[config.mk]
export PLATFORM = asap7
export DESIGN_NAME = mix_columns_iter_flat
export DESIGN_NICKNAME = d
export VERILOG_FILES = /design/src/rtl/mix_columns_iter_if.sv /design/src/rtl/mix_columns_iter.sv /design/src/flat_wrapper.sv
export SDC_FILE = /design/constraint.sdc
export NUM_CORES = 1
export LEC_CHECK = 0
export ABC_CLOCK_PERIOD_IN_PS = 545
export BUFFER_PORTS_ARGS = -buffer_cell BUFx4_ASAP7_75t_R
export CAP_MARGIN = 20
export CORE_ASPECT_RATIO = 0.7
export CORE_UTILIZATION = 49
export CORNER = TC
export DETAILED_ROUTE_END_ITERATION = 12
export PLACE_DENSITY = 0.73
export SETUP_SLACK_MARGIN = 15.0
export SLEW_MARGIN = 20
export SYNTH_ARGS = -nofsm -noshare
export SYNTH_HDL_FRONTEND = slang
export SYNTH_SLANG_ARGS = --single-unit
export TNS_END_PERCENT = 5
[constraint.sdc]
# times in ps, capacitances in fF
create_clock -name clk -period 545 [get_ports clk]
set_clock_uncertainty 20 [all_clocks]
set_input_delay 109 -clock clk [delete_from_list [all_inputs] [get_ports clk]]
set_output_delay 109 -clock clk [all_outputs]
set_load 2 [all_outputs]
[src/rtl/mix_columns_iter_if.sv]
// Handshake bundle for mix_columns_iter.
//   in / inv / in_valid / in_ready : input block, mode bit and its handshake
//   out / out_valid / out_ready    : transformed block and its handshake
// master: the side that supplies blocks and consumes results.
// slave : the transform engine.
interface mix_columns_iter_if;
    logic [127:0] in;
    logic         inv;
    logic         in_valid;
    logic         in_ready;
    logic [127:0] out;
    logic         out_valid;
    logic         out_ready;

    modport master (
        output in, inv, in_valid, out_ready,
        input  in_ready, out, out_valid
    );

    modport slave (
        input  in, inv, in_valid, out_ready,
        output in_ready, out, out_valid
    );
endinterface

[src/rtl/mix_columns_iter.sv]
// Iterative AES MixColumns / InvMixColumns engine.
// A block is accepted in IDLE. It is then transformed COLS_PER_CYCLE columns
// per BUSY cycle, so it takes N = 4/COLS_PER_CYCLE cycles. The result is
// held in DONE until the consumer takes it.
// Ports:
//   clk   : rising-edge clock
//   rst_n : asynchronous active-low reset
//   bus   : slave modport carrying in/inv/in_valid/in_ready and
//           out/out_valid/out_ready
// Column c of the state is bits [127-32c -: 32]; row 0 is the MSB byte.
module mix_columns_iter #(
    parameter int COLS_PER_CYCLE = 1
) (
    input logic               clk,
    input logic               rst_n,
    mix_columns_iter_if.slave bus
);

    if (COLS_PER_CYCLE != 1 && COLS_PER_CYCLE != 2 && COLS_PER_CYCLE != 4) begin : g_bad_cols
        $error("mix_columns_iter: COLS_PER_CYCLE must be 1, 2 or 4");
    end

    localparam int         N      = 4 / COLS_PER_CYCLE;
    localparam logic [1:0] K_LAST = 2'(N - 1);

    typedef enum logic [1:0] {IDLE, BUSY, DONE} state_t;

    state_t       state;
    state_t       state_nxt;
    logic [1:0]   k;
    logic [127:0] work;
    logic [127:0] work_nxt;
    logic         inv_q;

    // Multiply by x in GF(2^8), reducing modulo 0x11B.
    function automatic logic [7:0] xtime(input logic [7:0] a);
        return {a[6:0], 1'b0} ^ (a[7] ? 8'h1B : 8'h00);
    endfunction

    // Every MixColumns coefficient fits in 4 bits, so four shift/add steps suffice.
    function automatic logic [7:0] gmul(input logic [7:0] a, input logic [3:0] b);
        logic [7:0] p;
        logic [7:0] x;
        p = 8'h00;
        x = a;
        for (int i = 0; i < 4; i++) begin
            if (b[i]) p = p ^ x;
            x = xtime(x);
        end
        return p;
    endfunction

    // One column through the circulant matrix. Row r uses the base row rotated
    // right by r, so the coefficient for (r, c) is base[(c - r) mod 4].
    function automatic logic [31:0] mix_col(input logic [31:0] col, input logic mode);
        logic [3:0]  base [4];
        logic [7:0]  acc;
        logic [31:0] res;
        if (mode) begin
            base[0] = 4'hE; base[1] = 4'hB; base[2] = 4'hD; base[3] = 4'h9;
        end else begin
            base[0] = 4'h2; base[1] = 4'h3; base[2] = 4'h1; base[3] = 4'h1;
        end
        res = 32'h0;
        for (int r = 0; r < 4; r++) begin
            acc = 8'h00;
            for (int c = 0; c < 4; c++) begin
                acc = acc ^ gmul(col[31 - 8*c -: 8], base[(c - r + 4) % 4]);
            end
            res[31 - 8*r -: 8] = acc;
        end
        return res;
    endfunction

    // Only COLS_PER_CYCLE column units exist; k selects the group they work on.
    always_comb begin
        work_nxt = work;
        for (int j = 0; j < COLS_PER_CYCLE; j++) begin
            work_nxt[127 - 32*(int'(k)*COLS_PER_CYCLE + j) -: 32] =
                mix_col(work[127 - 32*(int'(k)*COLS_PER_CYCLE + j) -: 32], inv_q);
        end
    end

    always_comb begin
        state_nxt = state;
        case (state)
            IDLE:    if (bus.in_valid) state_nxt = BUSY;
            BUSY:    if (k == K_LAST) state_nxt = DONE;
            DONE:    if (bus.out_ready) state_nxt = IDLE;
            default: state_nxt = IDLE;
        endcase
    end

    always_ff @(posedge clk or negedge rst_n) begin
        if (!rst_n) begin
            state <= IDLE;
            k     <= 2'd0;
            work  <= 128'h0;
            inv_q <= 1'b0;
        end else begin
            state <= state_nxt;
            case (state)
                IDLE: begin
                    if (bus.in_valid) begin
                        work  <= bus.in;
                        inv_q <= bus.inv;
                        k     <= 2'd0;
                    end
                end
                BUSY: begin
                    work <= work_nxt;
                    k    <= (k == K_LAST) ? 2'd0 : k + 2'd1;
                end
                default: ;
            endcase
        end
    end

    assign bus.in_ready  = (state == IDLE);
    assign bus.out_valid = (state == DONE);
    assign bus.out       = work;

endmodule
[src/flat_wrapper.sv]
// flat-port wrapper written by rule: the top's interface ports become plain ports
module mix_columns_iter_flat 
#(
    parameter int COLS_PER_CYCLE = 1
)
  (clk, rst_n, bus_in, bus_inv, bus_in_valid, bus_out_ready, bus_in_ready, bus_out, bus_out_valid);
  mix_columns_iter_if bus_i ();
  input logic clk;
  input logic rst_n;
  input wire logic [$bits(bus_i.in)-1:0] bus_in;
  input wire logic [$bits(bus_i.inv)-1:0] bus_inv;
  input wire logic [$bits(bus_i.in_valid)-1:0] bus_in_valid;
  input wire logic [$bits(bus_i.out_ready)-1:0] bus_out_ready;
  output wire logic [$bits(bus_i.in_ready)-1:0] bus_in_ready;
  output wire logic [$bits(bus_i.out)-1:0] bus_out;
  output wire logic [$bits(bus_i.out_valid)-1:0] bus_out_valid;
  assign bus_i.in = bus_in;
  assign bus_i.inv = bus_inv;
  assign bus_i.in_valid = bus_in_valid;
  assign bus_i.out_ready = bus_out_ready;
  assign bus_in_ready = bus_i.in_ready;
  assign bus_out = bus_i.out;
  assign bus_out_valid = bus_i.out_valid;
  mix_columns_iter #(.COLS_PER_CYCLE(COLS_PER_CYCLE)) u_core (.clk(clk), .rst_n(rst_n), .bus(bus_i));
endmodule
# After elaboration in Yosys (flattened, before gate mapping)
# Index checks and enable logic that the tools add are counted.
# word_totals
out_inout_bits	130
ff_bits	133
word_cells	180
in_bits	133
# op_classes
n_eq_ne	6
addsub	3
bitwise	72
shift	3
n_reduce_logical	5
muxes	87
# ops
operator	n
8-bit bitwise XOR	72
8-bit 2-to-1 mux	64
128-bit one-hot mux with 2 select lines	1
32-bit by 33-bit variable shift with 159-bit output (first input constant)	1
159-bit by 32-bit variable part select with 32-bit output	1
32-bit by 33-bit variable part select with 159-bit output	1
128-bit bitwise mux	1
128-bit 2-to-1 mux	1
5-bit 2-to-1 mux	12
32-bit negation with 33-bit output	1
16-bit 2-to-1 mux	1
2-bit 2-to-1 mux	5
7-bit by 7-bit subtractor with 8-bit output (first input constant)	1
2-bit one-hot mux with 3 select lines	1
2-bit equality test (second input constant)	2
2-bit inequality test (second input constant)	2
2-bit one-hot mux with 2 select lines	1
2-bit AND reduction	2
3-bit AND reduction	1
2-bit by 1-bit adder with 2-bit output (second input constant)	1
2-bit by 1-bit equality test with 1-bit output (second input constant)	1
2-bit logical NOT	1
2-bit by 1-bit inequality test with 1-bit output (second input constant)	1
2-bit nonzero test	1

# Depth between registers and ports, before layout
# Gate-level depths: netlist (run 1).
# depth
depth_word	16
ltp_mapped	13
ltp_nobuf	10

# Worst setup path after synthesis (run 1)
# No wires, ideal clock.
# synth_timing
path_type	reg2reg
startpoint	reg u_core.k[1]
endpoint	reg u_core.work[23] (netlist: u_core.bus.out[23])
setup_slack_ps	86.7
n_path_buf	3
synth_period_minus_slack_ps	458.3
required_time_ps	497.5
arrival_time_ps	410.8
stages_incl_launch_ff	14
setup_ps	27.5
path_cell_list	DFFASRHQNx1 BUFx12f INVx5 BUFx6f BUFx4f AO211x2 AND2x4 XNOR2x2 XOR2x2 XNOR2x1 AND2x2 XNOR2x2 AO21x1 AOI22x1
# synth_between
elab_chain_len	16
# synth_lines
item	line_no	text
from (decl)	mix_columns_iter.sv:30	logic [1:0] k;
from (signal assigned)	mix_columns_iter.sv:112	k <= (k == K_LAST) ? 2'd0 : k + 2'd1;
7-bit by 7-bit subtractor with 8-bit output *	mix_columns_iter.sv:79, mix_columns_iter.sv:80	
159-bit by 32-bit variable part select with 32-bit output	mix_columns_iter.sv:80	mix_col(work[127 - 32*(int'(k)*COLS_PER_CYCLE + j) -: 32], inv_q);
5-bit 2-to-1 mux	mix_columns_iter.sv:37	return {a[6:0], 1'b0} ^ (a[7] ? 8'h1B : 8'h00);
8-bit bitwise XOR	mix_columns_iter.sv:37	
8-bit bitwise XOR	mix_columns_iter.sv:47	if (b[i]) p = p ^ x;
8-bit 2-to-1 mux	mix_columns_iter.sv:47	
8-bit bitwise XOR	mix_columns_iter.sv:47	
8-bit 2-to-1 mux	mix_columns_iter.sv:47	
8-bit bitwise XOR	mix_columns_iter.sv:47	
8-bit 2-to-1 mux	mix_columns_iter.sv:47	
8-bit bitwise XOR (3 in a row)	mix_columns_iter.sv:68	acc = acc ^ gmul(col[31 - 8*c -: 8], base[(c - r + 4) % 4]);
32-bit by 33-bit variable part select with 159-bit output	mix_columns_iter.sv:79	work_nxt[127 - 32*(int'(k)*COLS_PER_CYCLE + j) -: 32] =
128-bit bitwise mux *	mix_columns_iter.sv:79	
128-bit one-hot mux with 2 select lines *	mix_columns_iter.sv:102	case (state)
to (signal assigned)	mix_columns_iter.sv:105	work <= bus.in;
to (signal assigned)	mix_columns_iter.sv:111	work <= work_nxt;
to (decl)	mix_columns_iter.sv:31	logic [127:0] work;
# Every way passes the cells marked *; elsewhere a longest branch is shown, timed or not.
# A chain may end at the register's enable or synchronous reset.

# Worst setup path in the final report (run 1)
# layout_timing
startpoint	reg u_core.k[0]
endpoint	reg u_core.work[75] (netlist: u_core.bus.out[75])
# Same word-level chain as after synthesis.

==> results of run 1 <==
cells by family after synthesis:
logic type,after synthesis,synth area share [%]
flip-flops,133,28.6
XOR/XNOR,241,22.3
AND/OR/NAND/NOR,290,15.1
other,1,0.0248
buffers and inverters,221,7.89
AO/OA/AOI/OAI,328,26.1
registers in the layout, indices dropped and copies added (netlist names):
name            flops
u_core.k            2
u_core.inv_q        1
u_core.bus.out    128
u_core.state        2
routing by layer:
layer	GRT usage (%)	share of wire (%)
M7	0	0
M6	0	0.056
M5	2.90	2.9
M4	5.85	18
M3	26.1	44
M2	35.6	35
worst max-delay path by stage:
| stage | startpoint | to |
|---|---|---|
| after floorplan | u_core.k[1]$_DFFE_PN0P_ | u_core.bus.out[23]$_DFFE_PN0P_ |
| after global placement | u_core.k[1]$_DFFE_PN0P_ | u_core.bus.out[107]$_DFFE_PN0P_ |
| after detailed placement | u_core.k[1]$_DFFE_PN0P_ | u_core.bus.out[107]$_DFFE_PN0P_ |
| after CTS | u_core.k[1]$_DFFE_PN0P_ | u_core.bus.out[75]$_DFFE_PN0P_ |
| after global routing | u_core.k[0]$_DFFE_PN0P_ | u_core.bus.out[75]$_DFFE_PN0P_ |
| final | u_core.k[0]$_DFFE_PN0P_ | u_core.bus.out[75]$_DFFE_PN0P_ |
layout make-up:
cell class                 count  share of cell area (%)
sequential                   133                    23.3
clock buffer                  21                    2.77
tap                          116                    1.57
clock inverter                11                   0.689
tie                          133                    2.69
inverter                     137                    2.81
timing repair buffer         294                    14.4
multi-input combinational    859                    51.8
timing repair:
| action | 4_1_cts | 5_1_grt |
|---|---|---|
| endpoints found under the hold margin | 0 | 0 |
| setup endpoints to repair | 0 | 2 |
| hold buffers | 0 | 0 |
per-stage QoR:
step | hold slack, ps | util [%] | std cells | worst slack (ps)
floorplan | 37.5 | - | 1346 | 86.7
global placement | 47.6 | 58.6 | 1669 | 48.1
detailed placement | 47.7 | 58.6 | 1669 | 41.7
CTS | 28.6 | 60.7 | 1701 | 36.7
global route | 13.6 | 60.9 | 1704 | 16.0
finish | 14.4 | 60.9 | 1704 | 14.2
cell usage in the layout, fill, tap and decap left out, types with 3 or more instances in the layout:
cell type | Yosys | routed
AO32x1 | 17 | 17
AO221x1 | 100 | 100
OR3x1 | 13 | 13
AOI211x1 | 25 | 25
OR2x2 | 7 | 7
OA211x2 | 46 | 46
XOR2x2 | 39 | 39
INVx1 | 136 | 135
XNOR2x2 | 163 | 163
BUFx6f | 6 | 11
AO21x1 | 46 | 46
TIEHIx1 | 1 | 133
BUFx3 | 11 | 18
BUFx4 | 0 | 262
OA21x2 | 24 | 24
NOR2x2 | 9 | 9
DFFASRHQNx1 | 133 | 133
INVx5 | 1 | 4
NOR2x1 | 34 | 34
AND2x2 | 75 | 75
AND3x1 | 81 | 81
AOI21x1 | 11 | 11
AO211x2 | 39 | 39
INVx3 | 0 | 3
NAND2x1 | 57 | 57
NAND3x1 | 3 | 3
BUFx16f | 0 | 16
XOR2x1 | 5 | 5
AND2x4 | 6 | 6
OAI21x1 | 8 | 8
BUFx10 | 0 | 4
AOI22x1 | 8 | 8
XNOR2x1 | 34 | 34
worst max-delay path: cells and delay by family, from the launching register on:
family	cells	cell delay, ps
DFF	1	68
and+or+nand+nor	1	28
xor gates and xnor gates	4	145
AOI/OAI and AO/OA	4	168
buffers and inverters	1	38
==> run summary, run 1 <==
Sequential cell area = 50.4 sq um
Final TNS setup = 0 ps
Count leader, synth = XNOR2x2
Wirelength per Cell = 3.13 microns
Clock buffer depth = 2
Post-cts repair resize count = 0
Min-Delay Path Class = in2async
Dpl hpwl = 4100 microns
Worst R2R End = u_core.bus.out[75]$_DFFE_PN0P_
Slowest CP cell = OA211x2
# setup viols final = 0
Fillers = 1760
CP endpoint kind = flop
Worst-skew pair later-pin latency = 84 ps
Crit path cell chain = BUFx10, OA211x2, NOR2x2, XNOR2x2, XOR2x1, AO221x1, OA31x2, XNOR2x1, XNOR2x1, AO221x1
CTS Root Cell = BUFx8
Gr usage total = 14.3%
CTS tree = done
Fmax = 1880 MHz
Cell Area, Synth = 176 sq um
Number of synthesized register bits = 133
Reg-to-reg setup timing slack = 14 ps
Initial Util = 49.7%
Asr flop ratio synth = 100%
Die ar. = 441 sq um
Outcome = finished, final reports clean
Synth top area cells = DFFASRHQNx1, XNOR2x2, AO221x1
Fin nets = 1708
Final Hold Fails = 0
Tightest Pin Transition = 234 ps
Post-CTS Setup Bufs = 0
Setup crit start kind = flop
Period minus WS final = 531 ps
Worst path max stage delay = 74 ps
WL M2 = 1870 microns
Synth Instances = 1214
Post-synth top area share = 28.6%
YS warnings = 1
Worst EP arrival = 566 ps
Placed inst area = 208 sq um
CP max FO = 53
Post-synthesis sequential area ratio = 28.6%
Final wirelength = 5340 microns
Post-synthesis cell type count = 40
Clock sinks = 133
Period utilisation layout = 97.4%
Wire length on M3 = 2360 microns
Mean Syn Cell Area = 0.145 sq um
Die Y = 17.9 microns
Final design area excluding fillers = 216 sq um
Share of cells above drive strength 1 = 46.5%
Max-slew headroom = 26.8%
Core area = 354 sq um
RSZ-0062 raised after global routing = false
First-pass iteration count of the detailed router = 5
RD Place Congestion = 0.665
R2R cell count = 10
Largest net degree at the start of global routing = 104
Max Cap Viol = 0
Cell taking the most area after synthesis = DFFASRHQNx1
Via count = 14.3k
Pins Over Slew Limit = 0
CTS buffer count = 17
Multi-input gate area = 112 sq um
Initial DRC count = 547
Number of global-route vias before repair = 12.5k
CP Class = reg2reg
Layout area overhead = 22.6%
Clk slew on worst S/H paths = 14 ps
Chip width = 24.7 microns
Std-Cell Rows = 58
M4 WL = 954 microns
Worst r2r src = u_core.k[0]$_DFFE_PN0P_
Antenna viol nets, final = 0
Inserted Diodes = 0
PortBufs = 262
H-tree depth = 4
Top FF cell, synth = DFFASRHQNx1
Via-to-Cell Ratio = 8.40
Req. time, crit path = 580 ps
Remaining Overflow, GRT = 0
IO Pins = 263
Top cells by count, synth = XNOR2x2, INVx1, DFFASRHQNx1, AO221x1, AND3x1
Residual DRC = 0
First-pass GRT wire length = 7660 microns
Power of run 1 is left out: the tool's default activity adds up to more than one toggle a clock period on the data nets, which glitch-free logic cannot reach.
==> run 2: changes to the inputs <==
--- a/config.mk
+++ b/config.mk
@@ -5,6 +5,7 @@
 export SDC_FILE = /design/constraint.sdc
 export NUM_CORES = 1
 export LEC_CHECK = 0
+export ABC_AREA = 1
 export ABC_CLOCK_PERIOD_IN_PS = 545
 export BUFFER_PORTS_ARGS = -buffer_cell BUFx4_ASAP7_75t_R
 export CAP_MARGIN = 20
@@ -12,7 +13,8 @@
 export CORE_UTILIZATION = 49
 export CORNER = TC
 export DETAILED_ROUTE_END_ITERATION = 12
-export PLACE_DENSITY = 0.73
+export GPL_ROUTABILITY_DRIVEN = 0
+export PLACE_DENSITY = 0.72
 export SETUP_SLACK_MARGIN = 15.0
 export SLEW_MARGIN = 20
 export SYNTH_ARGS = -nofsm -noshare
==> run 2 against run 1 <==
Against the previous run: fmax up 0.75%; setup slack improved by 3.9 ps; utilization shrank 0.73 points; sequential share of layout area is 2.6 points lower; final area is 12% higher; synthesized cell count is 24% higher; sequential cell count is the same; cell count rose by 20%; critical path depth up 3; highest routed layer unchanged.
==> run summary, run 2 <==
Max reg flops = 128
Share of cells above drive strength 1 = 34.9%
Largest family of logic cells by synthesized area = compound AO/OA/AOI/OAI gates
Synth Instances = 1500
XOR/XNOR Fraction of Synth Area = 19.1%
Dpl hpwl = 4680 microns
Complex-gate fraction of the synthesized area = 28.3%
Layout area overhead = 21.7%
Worst EP arrival = 560 ps
Req. time, crit path = 578 ps
Worst path max stage delay = 77 ps
Post-synth top area share = 25.3%
H-tree depth = 4
Min-Delay Path Class = in2reg
Commonest non-fill, non-tap cell in the layout = BUFx4
Initial DRC count = 311
Delay-heaviest family, CP = simple AND/OR/NAND/NOR gates
Fin nets = 2038
Most frequent cells in the layout = BUFx4, INVx1, XOR2x2, OAI21x1, NOR2x1
Core area = 403 sq um
Outcome = finished, final reports clean
Antenna viol nets, final = 0
Residual DRC = 0
Asr flop ratio synth = 100%
Inserted Diodes = 0
Number of synthesized register bits = 133
Die Y = 18.9 microns
Wirelength per Cell = 2.84 microns
Cell Area, Synth = 200 sq um
Wire length on M3 = 2670 microns
CP Class = reg2reg
Tightest Pin Transition = 202 ps
Final cell count without fillers = 2042
Worst-skew pair later-pin latency = 85 ps
Fillers = 2071
Fmax = 1900 MHz
Synth top area cells = DFFASRHQNx1, XOR2x2, OAI21x1
Largest net degree at the start of global routing = 77
Final core occ = 60.2%
CTS Root Cell = BUFx8
Post-synthesis cell type count = 36
CP max FO = 12
Worst Path Buf+Inv = 2
Top cells by count, synth = INVx1, XOR2x2, OAI21x1, NOR2x1, DFFASRHQNx1
PortBufs = 262
First-pass GRT wire length = 8460 microns
Via count = 15.9k
Cell taking the most area after synthesis = DFFASRHQNx1
Setup crit start kind = flop
CTS tree = done
Cell Count Post-Placement = 1998
Max-slew headroom = 37.0%
YS warnings = 1
Post-synthesis adder-cell area fraction = 0%
Final TNS setup = 0 ps
Top FF cell, synth = DFFASRHQNx1
Simple-gate share of the synthesized area = 18.8%
M4 WL = 861 microns
Remaining Overflow, GRT = 0
Gr usage total = 14.0%
Pins Over Slew Limit = 0
Die ar. = 493 sq um
Chip width = 26.1 microns
Reg-to-reg setup timing slack = 18 ps
Crit path cell chain = BUFx10, NOR2x2, BUFx6f, AOI22x1, NAND2x1, NAND2x2, NAND2x1, XOR2x2, NAND2x1, XOR2x2, XOR2x1, XOR2x2, OAI21x1
Via-to-Cell Ratio = 7.80
CP endpoint kind = flop
First-pass iteration count of the detailed router = 4
RSZ-0062 raised after global routing = true
Slowest CP cell = DFFASRHQNx1
Mean Syn Cell Area = 0.133 sq um
Final wirelength = 5800 microns
Max Cap Viol = 0
Period utilisation layout = 96.7%
Final Hold Fails = 0
WL M2 = 2090 microns
Clock buffer depth = 2
CTS buffer count = 17
Initial Util = 49.5%
Clock sinks = 133
IO Pins = 263
Period minus WS final = 527 ps
Std-Cell Rows = 62
Post-synthesis sequential area ratio = 25.3%
Count leader, synth = INVx1
Number of global-route vias before repair = 14.1k
# setup viols final = 0
Clk slew on worst S/H paths = 15 ps
run 2: kinds of logic (layout without fill, tap and decap cells):
logic type	Yosys count	after routing
flip-flops	133	133
XOR/XNOR	236	236
buffers and inverters	283	569
AND/OR/NAND/NOR	379	379
other	1	133
AO/OA/AOI/OAI	468	468
run 2: metal layers:
layer / share of wire (%) / track usage, %
M7: 0 / 0
M6: 0.052 / 0
M5: 3.0 / 2.90
M4: 15 / 5.56
M3: 46 / 26.6
M2: 36 / 33.6
run 2: worst min-delay path: cells and delay by family:
family	cells	cell delay [ps]
AO/OA/AOI/OAI	2	19
buffers and inverters	1	22
run 2: repair_timing:
action,4_1_cts,5_1_grt
gates resized for setup,1,3
setup buffers,0,10
endpoints found under the setup margin,1,66
hold buffers,0,0
cloned,0,1
pin swaps,0,3
run 2: cell type report:
type	instances	area [sq um]	share of cell area, %
flip-flops and latches	133	50.4	20.8
repair buffers	324	33.8	13.9
clock buffers	18	5.38	2.22
well taps	124	3.62	1.49
tie cells	133	5.82	2.40
multi-input cells	1083	132	54.5
inverters	213	9.61	3.96
clock inverters	14	1.90	0.781
run 2: worst paths after layout:
| check | startpoint | to | cells past startpoint |
|---|---|---|---|
| setup / recovery | u_core.k[0]$_DFFE_PN0P_ | u_core.bus.out[67]$_DFFE_PN0P_ | 13 |
| hold / removal | bus_in[45] | u_core.bus.out[45]$_DFFE_PN0P_ | 3 |
| setup reg to reg | u_core.k[0]$_DFFE_PN0P_ | u_core.bus.out[67]$_DFFE_PN0P_ | 13 |
| hold reg to reg | u_core.bus.out[24]$_DFFE_PN0P_ | u_core.bus.out[24]$_DFFE_PN0P_ | 1 |
| max in group asynchronous | rst_n | u_core.bus.out[101]$_DFFE_PN0P_ | 2 |
| min in group asynchronous | rst_n | u_core.bus.out[23]$_DFFE_PN0P_ | 1 |
run 2: through the flow:
step	hold WS (ps)	worst slack, ps	area, sq um
after floorplan	36.4	78.8	205
after global placement	38.6	29.3	234
after detailed placement	38.9	19.0	234
after CTS	28.1	15.2	241
after global routing	29.6	13.1	243
final	32.3	18.2	243
Power of run 2 is left out for the same reason.
==> run 3: changes to the inputs <==
--- a/config.mk
+++ b/config.mk
@@ -6,7 +6,7 @@
 export NUM_CORES = 1
 export LEC_CHECK = 0
 export ABC_AREA = 1
-export ABC_CLOCK_PERIOD_IN_PS = 545
+export ABC_CLOCK_PERIOD_IN_PS = 502
 export BUFFER_PORTS_ARGS = -buffer_cell BUFx4_ASAP7_75t_R
 export CAP_MARGIN = 20
 export CORE_ASPECT_RATIO = 0.7
@@ -14,6 +14,7 @@
 export CORNER = TC
 export DETAILED_ROUTE_END_ITERATION = 12
 export GPL_ROUTABILITY_DRIVEN = 0
+export HOLD_SLACK_MARGIN = 6.0
 export PLACE_DENSITY = 0.72
 export SETUP_SLACK_MARGIN = 15.0
 export SLEW_MARGIN = 20
==> constraint.sdc (replaced) <==
# times in ps, capacitances in fF
create_clock -name clk -period 502 [get_ports clk]
set_clock_uncertainty 20 [all_clocks]
set_input_delay 100.4 -clock clk [delete_from_list [all_inputs] [get_ports clk]]
set_output_delay 100.4 -clock clk [all_outputs]
set_load 2 [all_outputs]
==> run 3 against run 2 <==
Against the previous run: first-iteration DRC count is 9.0% lower; global-route usage is 0.72 points higher; critical endpoint is now u_core.bus.out[99]$_DFFE_PN0P_; fmax is 6.5% higher; highest routed layer unchanged.
==> run summary, run 3 (synthesis gave the netlist of run 2 again) <==
Outcome = finished, final reports clean
First-pass GRT wire length = 8800 microns
Setup crit start kind = flop
Most frequent CP cell = XOR2x2
Worst R2R End = u_core.bus.out[99]$_DFFE_PN0P_
Final Hold Fails = 0
CTS tree = done
Worst Path Buf+Inv = 3
Worst min-delay path endpoint = u_core.inv_q$_DFFE_PN0P_
Final TNS setup = 0 ps
IO Pins = 263
Clock buffer depth = 2
Crit path cell chain = BUFx6f, BUFx24, AND2x4, BUFx3, AOI22x1, NAND2x2, XOR2x2, AOI21x1, NAND2x1, XOR2x2, XOR2x1, XOR2x2, OAI21x1
Gr usage total = 14.7%
Final wirelength = 6190 microns
M4 WL = 1010 microns
CTS Root Cell = BUFx8
PortBufs = 262
Worst path max stage delay = 64 ps
Max-slew headroom = 33.3%
Worst EP arrival = 528 ps
CP endpoint kind = flop
Pins Over Slew Limit = 0
Delay-heaviest family, CP = XOR/XNOR gates
Residual DRC = 0
Max Cap Viol = 0
Worst Hold Margin = 23.0 ps
Share of cells above drive strength 1 = 39.8%
Largest net degree at the start of global routing = 60
Hold_sp = bus_inv
Dpl hpwl = 4890 microns
Number of global-route vias before repair = 14.4k
Wirelength per Cell = 2.87 microns
Antenna viol nets, final = 0
Hold Crit Depth = 2
Max reg flops = 128
Fillers = 2022
Die ar. = 493 sq um
Remaining Overflow, GRT = 0
Clock sinks = 133
Final core occ = 63.4%
# setup viols final = 0
WL M2 = 2160 microns
Multi-input gate area = 134 sq um
Worst r2r src = u_core.k[0]$_DFFE_PN0P_
Worst slack at placement = 0.556 ps
Slack of the critical path = 7.50 ps
Tightest Pin Transition = 213 ps
Via-to-Cell Ratio = 7.72
Req. time, crit path = 536 ps
CP max FO = 16
Core area = 403 sq um
Crit. path cell count = 13
Wire length on M3 = 2810 microns
Std-Cell Rows = 62
Fin nets = 2152
Chip width = 26.1 microns
First-pass iteration count of the detailed router = 6
Inserted Diodes = 0
Sequential cell area = 50.4 sq um
Commonest non-fill, non-tap cell in the layout = BUFx4
Layout area overhead = 28.1%
CTS buffer count = 17
Initial Util = 49.5%
Min-Delay Path Class = in2reg
Period minus WS final = 495 ps
Initial DRC count = 283
Via count = 16.6k
H-tree depth = 4
Die Y = 18.9 microns
R2R cell count = 13
Reg-to-reg setup timing slack = 7 ps
Period utilisation layout = 98.5%
Slowest CP cell = DFFASRHQNx1
RSZ-0062 raised after global routing = true
Worst-skew pair later-pin latency = 85 ps
CP Class = reg2reg
Fmax = 2020 MHz
Most frequent cells in the layout = BUFx4, XOR2x2, INVx1, OAI21x1
Clk slew on worst S/H paths = 15 ps
[run 3: cell count changes in the layout (fill, tap and decap cells not counted), sizes merged]
cell / delta
BUF: +111
INV: +1
NAND2: +1
[run 3: worst reg2reg max path: stages, from the launching register on]
cell	delay [ps]
DFFASRHQNx1	64
BUFx6f	33
BUFx24	33
AND2x4	41
BUFx3	26
AOI22x1	21
NAND2x2	20
XOR2x2	39
AOI21x1	17
NAND2x1	34
XOR2x2	38
XOR2x1	28
XOR2x2	37
OAI21x1	17
[run 3: how the worst max path moves through the flow]
| stage | slack (ps) | end | start |
|---|---|---|---|
| after floorplan | 36 | u_core.bus.out[37]$_DFFE_PN0P_ | u_core.k[0]$_DFFE_PN0P_ |
| after global placement | 9 | u_core.bus.out[125]$_DFFE_PN0P_ | u_core.k[0]$_DFFE_PN0P_ |
| after detailed placement | 0.6 | u_core.bus.out[125]$_DFFE_PN0P_ | u_core.k[0]$_DFFE_PN0P_ |
| after CTS | 13 | u_core.bus.out[85]$_DFFE_PN0P_ | u_core.k[0]$_DFFE_PN0P_ |
| after global routing | 2 | u_core.bus.out[12]$_DFFE_PN0P_ | u_core.k[0]$_DFFE_PN0P_ |
| final | 7 | u_core.bus.out[99]$_DFFE_PN0P_ | u_core.k[0]$_DFFE_PN0P_ |
[run 3: area by class of cell]
type | count | share of cell area [%]
timing repair inverter | 2 | 0.0684
clock inverter | 13 | 0.644
sequential | 133 | 19.7
inverter | 213 | 3.82
clock buffer | 18 | 2.14
timing repair buffer | 435 | 17.6
multi-input combinational | 1084 | 52.3
tie | 133 | 2.27
tap | 124 | 1.41
[run 3: per-stage QoR]
step           instance area, sq um  instances
6_report                        256       2155
3_3_place_gp                    240       2065
5_1_grt                         256       2155
3_5_place_dp                    240       2065
2_1_floorplan                   205       1632
4_1_cts                         250       2108
[run 3: metal layers]
layer,vias up,global-route usage [%],part of all wire (%)
M7,-,0,0
M6,0,0.0637,0.032
M5,2,3.29,3.2
M4,207,5.57,16
M3,1539,27.4,45
M2,9140,36.0,35
M1,5759,-,-
[run 3: repair_timing]
item,in CTS,in global routing
setup buffers,11,43
gates resized for setup,9,41
endpoints found under the setup margin,67,100
gates cloned,1,4
pin swaps,14,51
hold buffers,0,0
Power of run 3 is left out for the same reason.
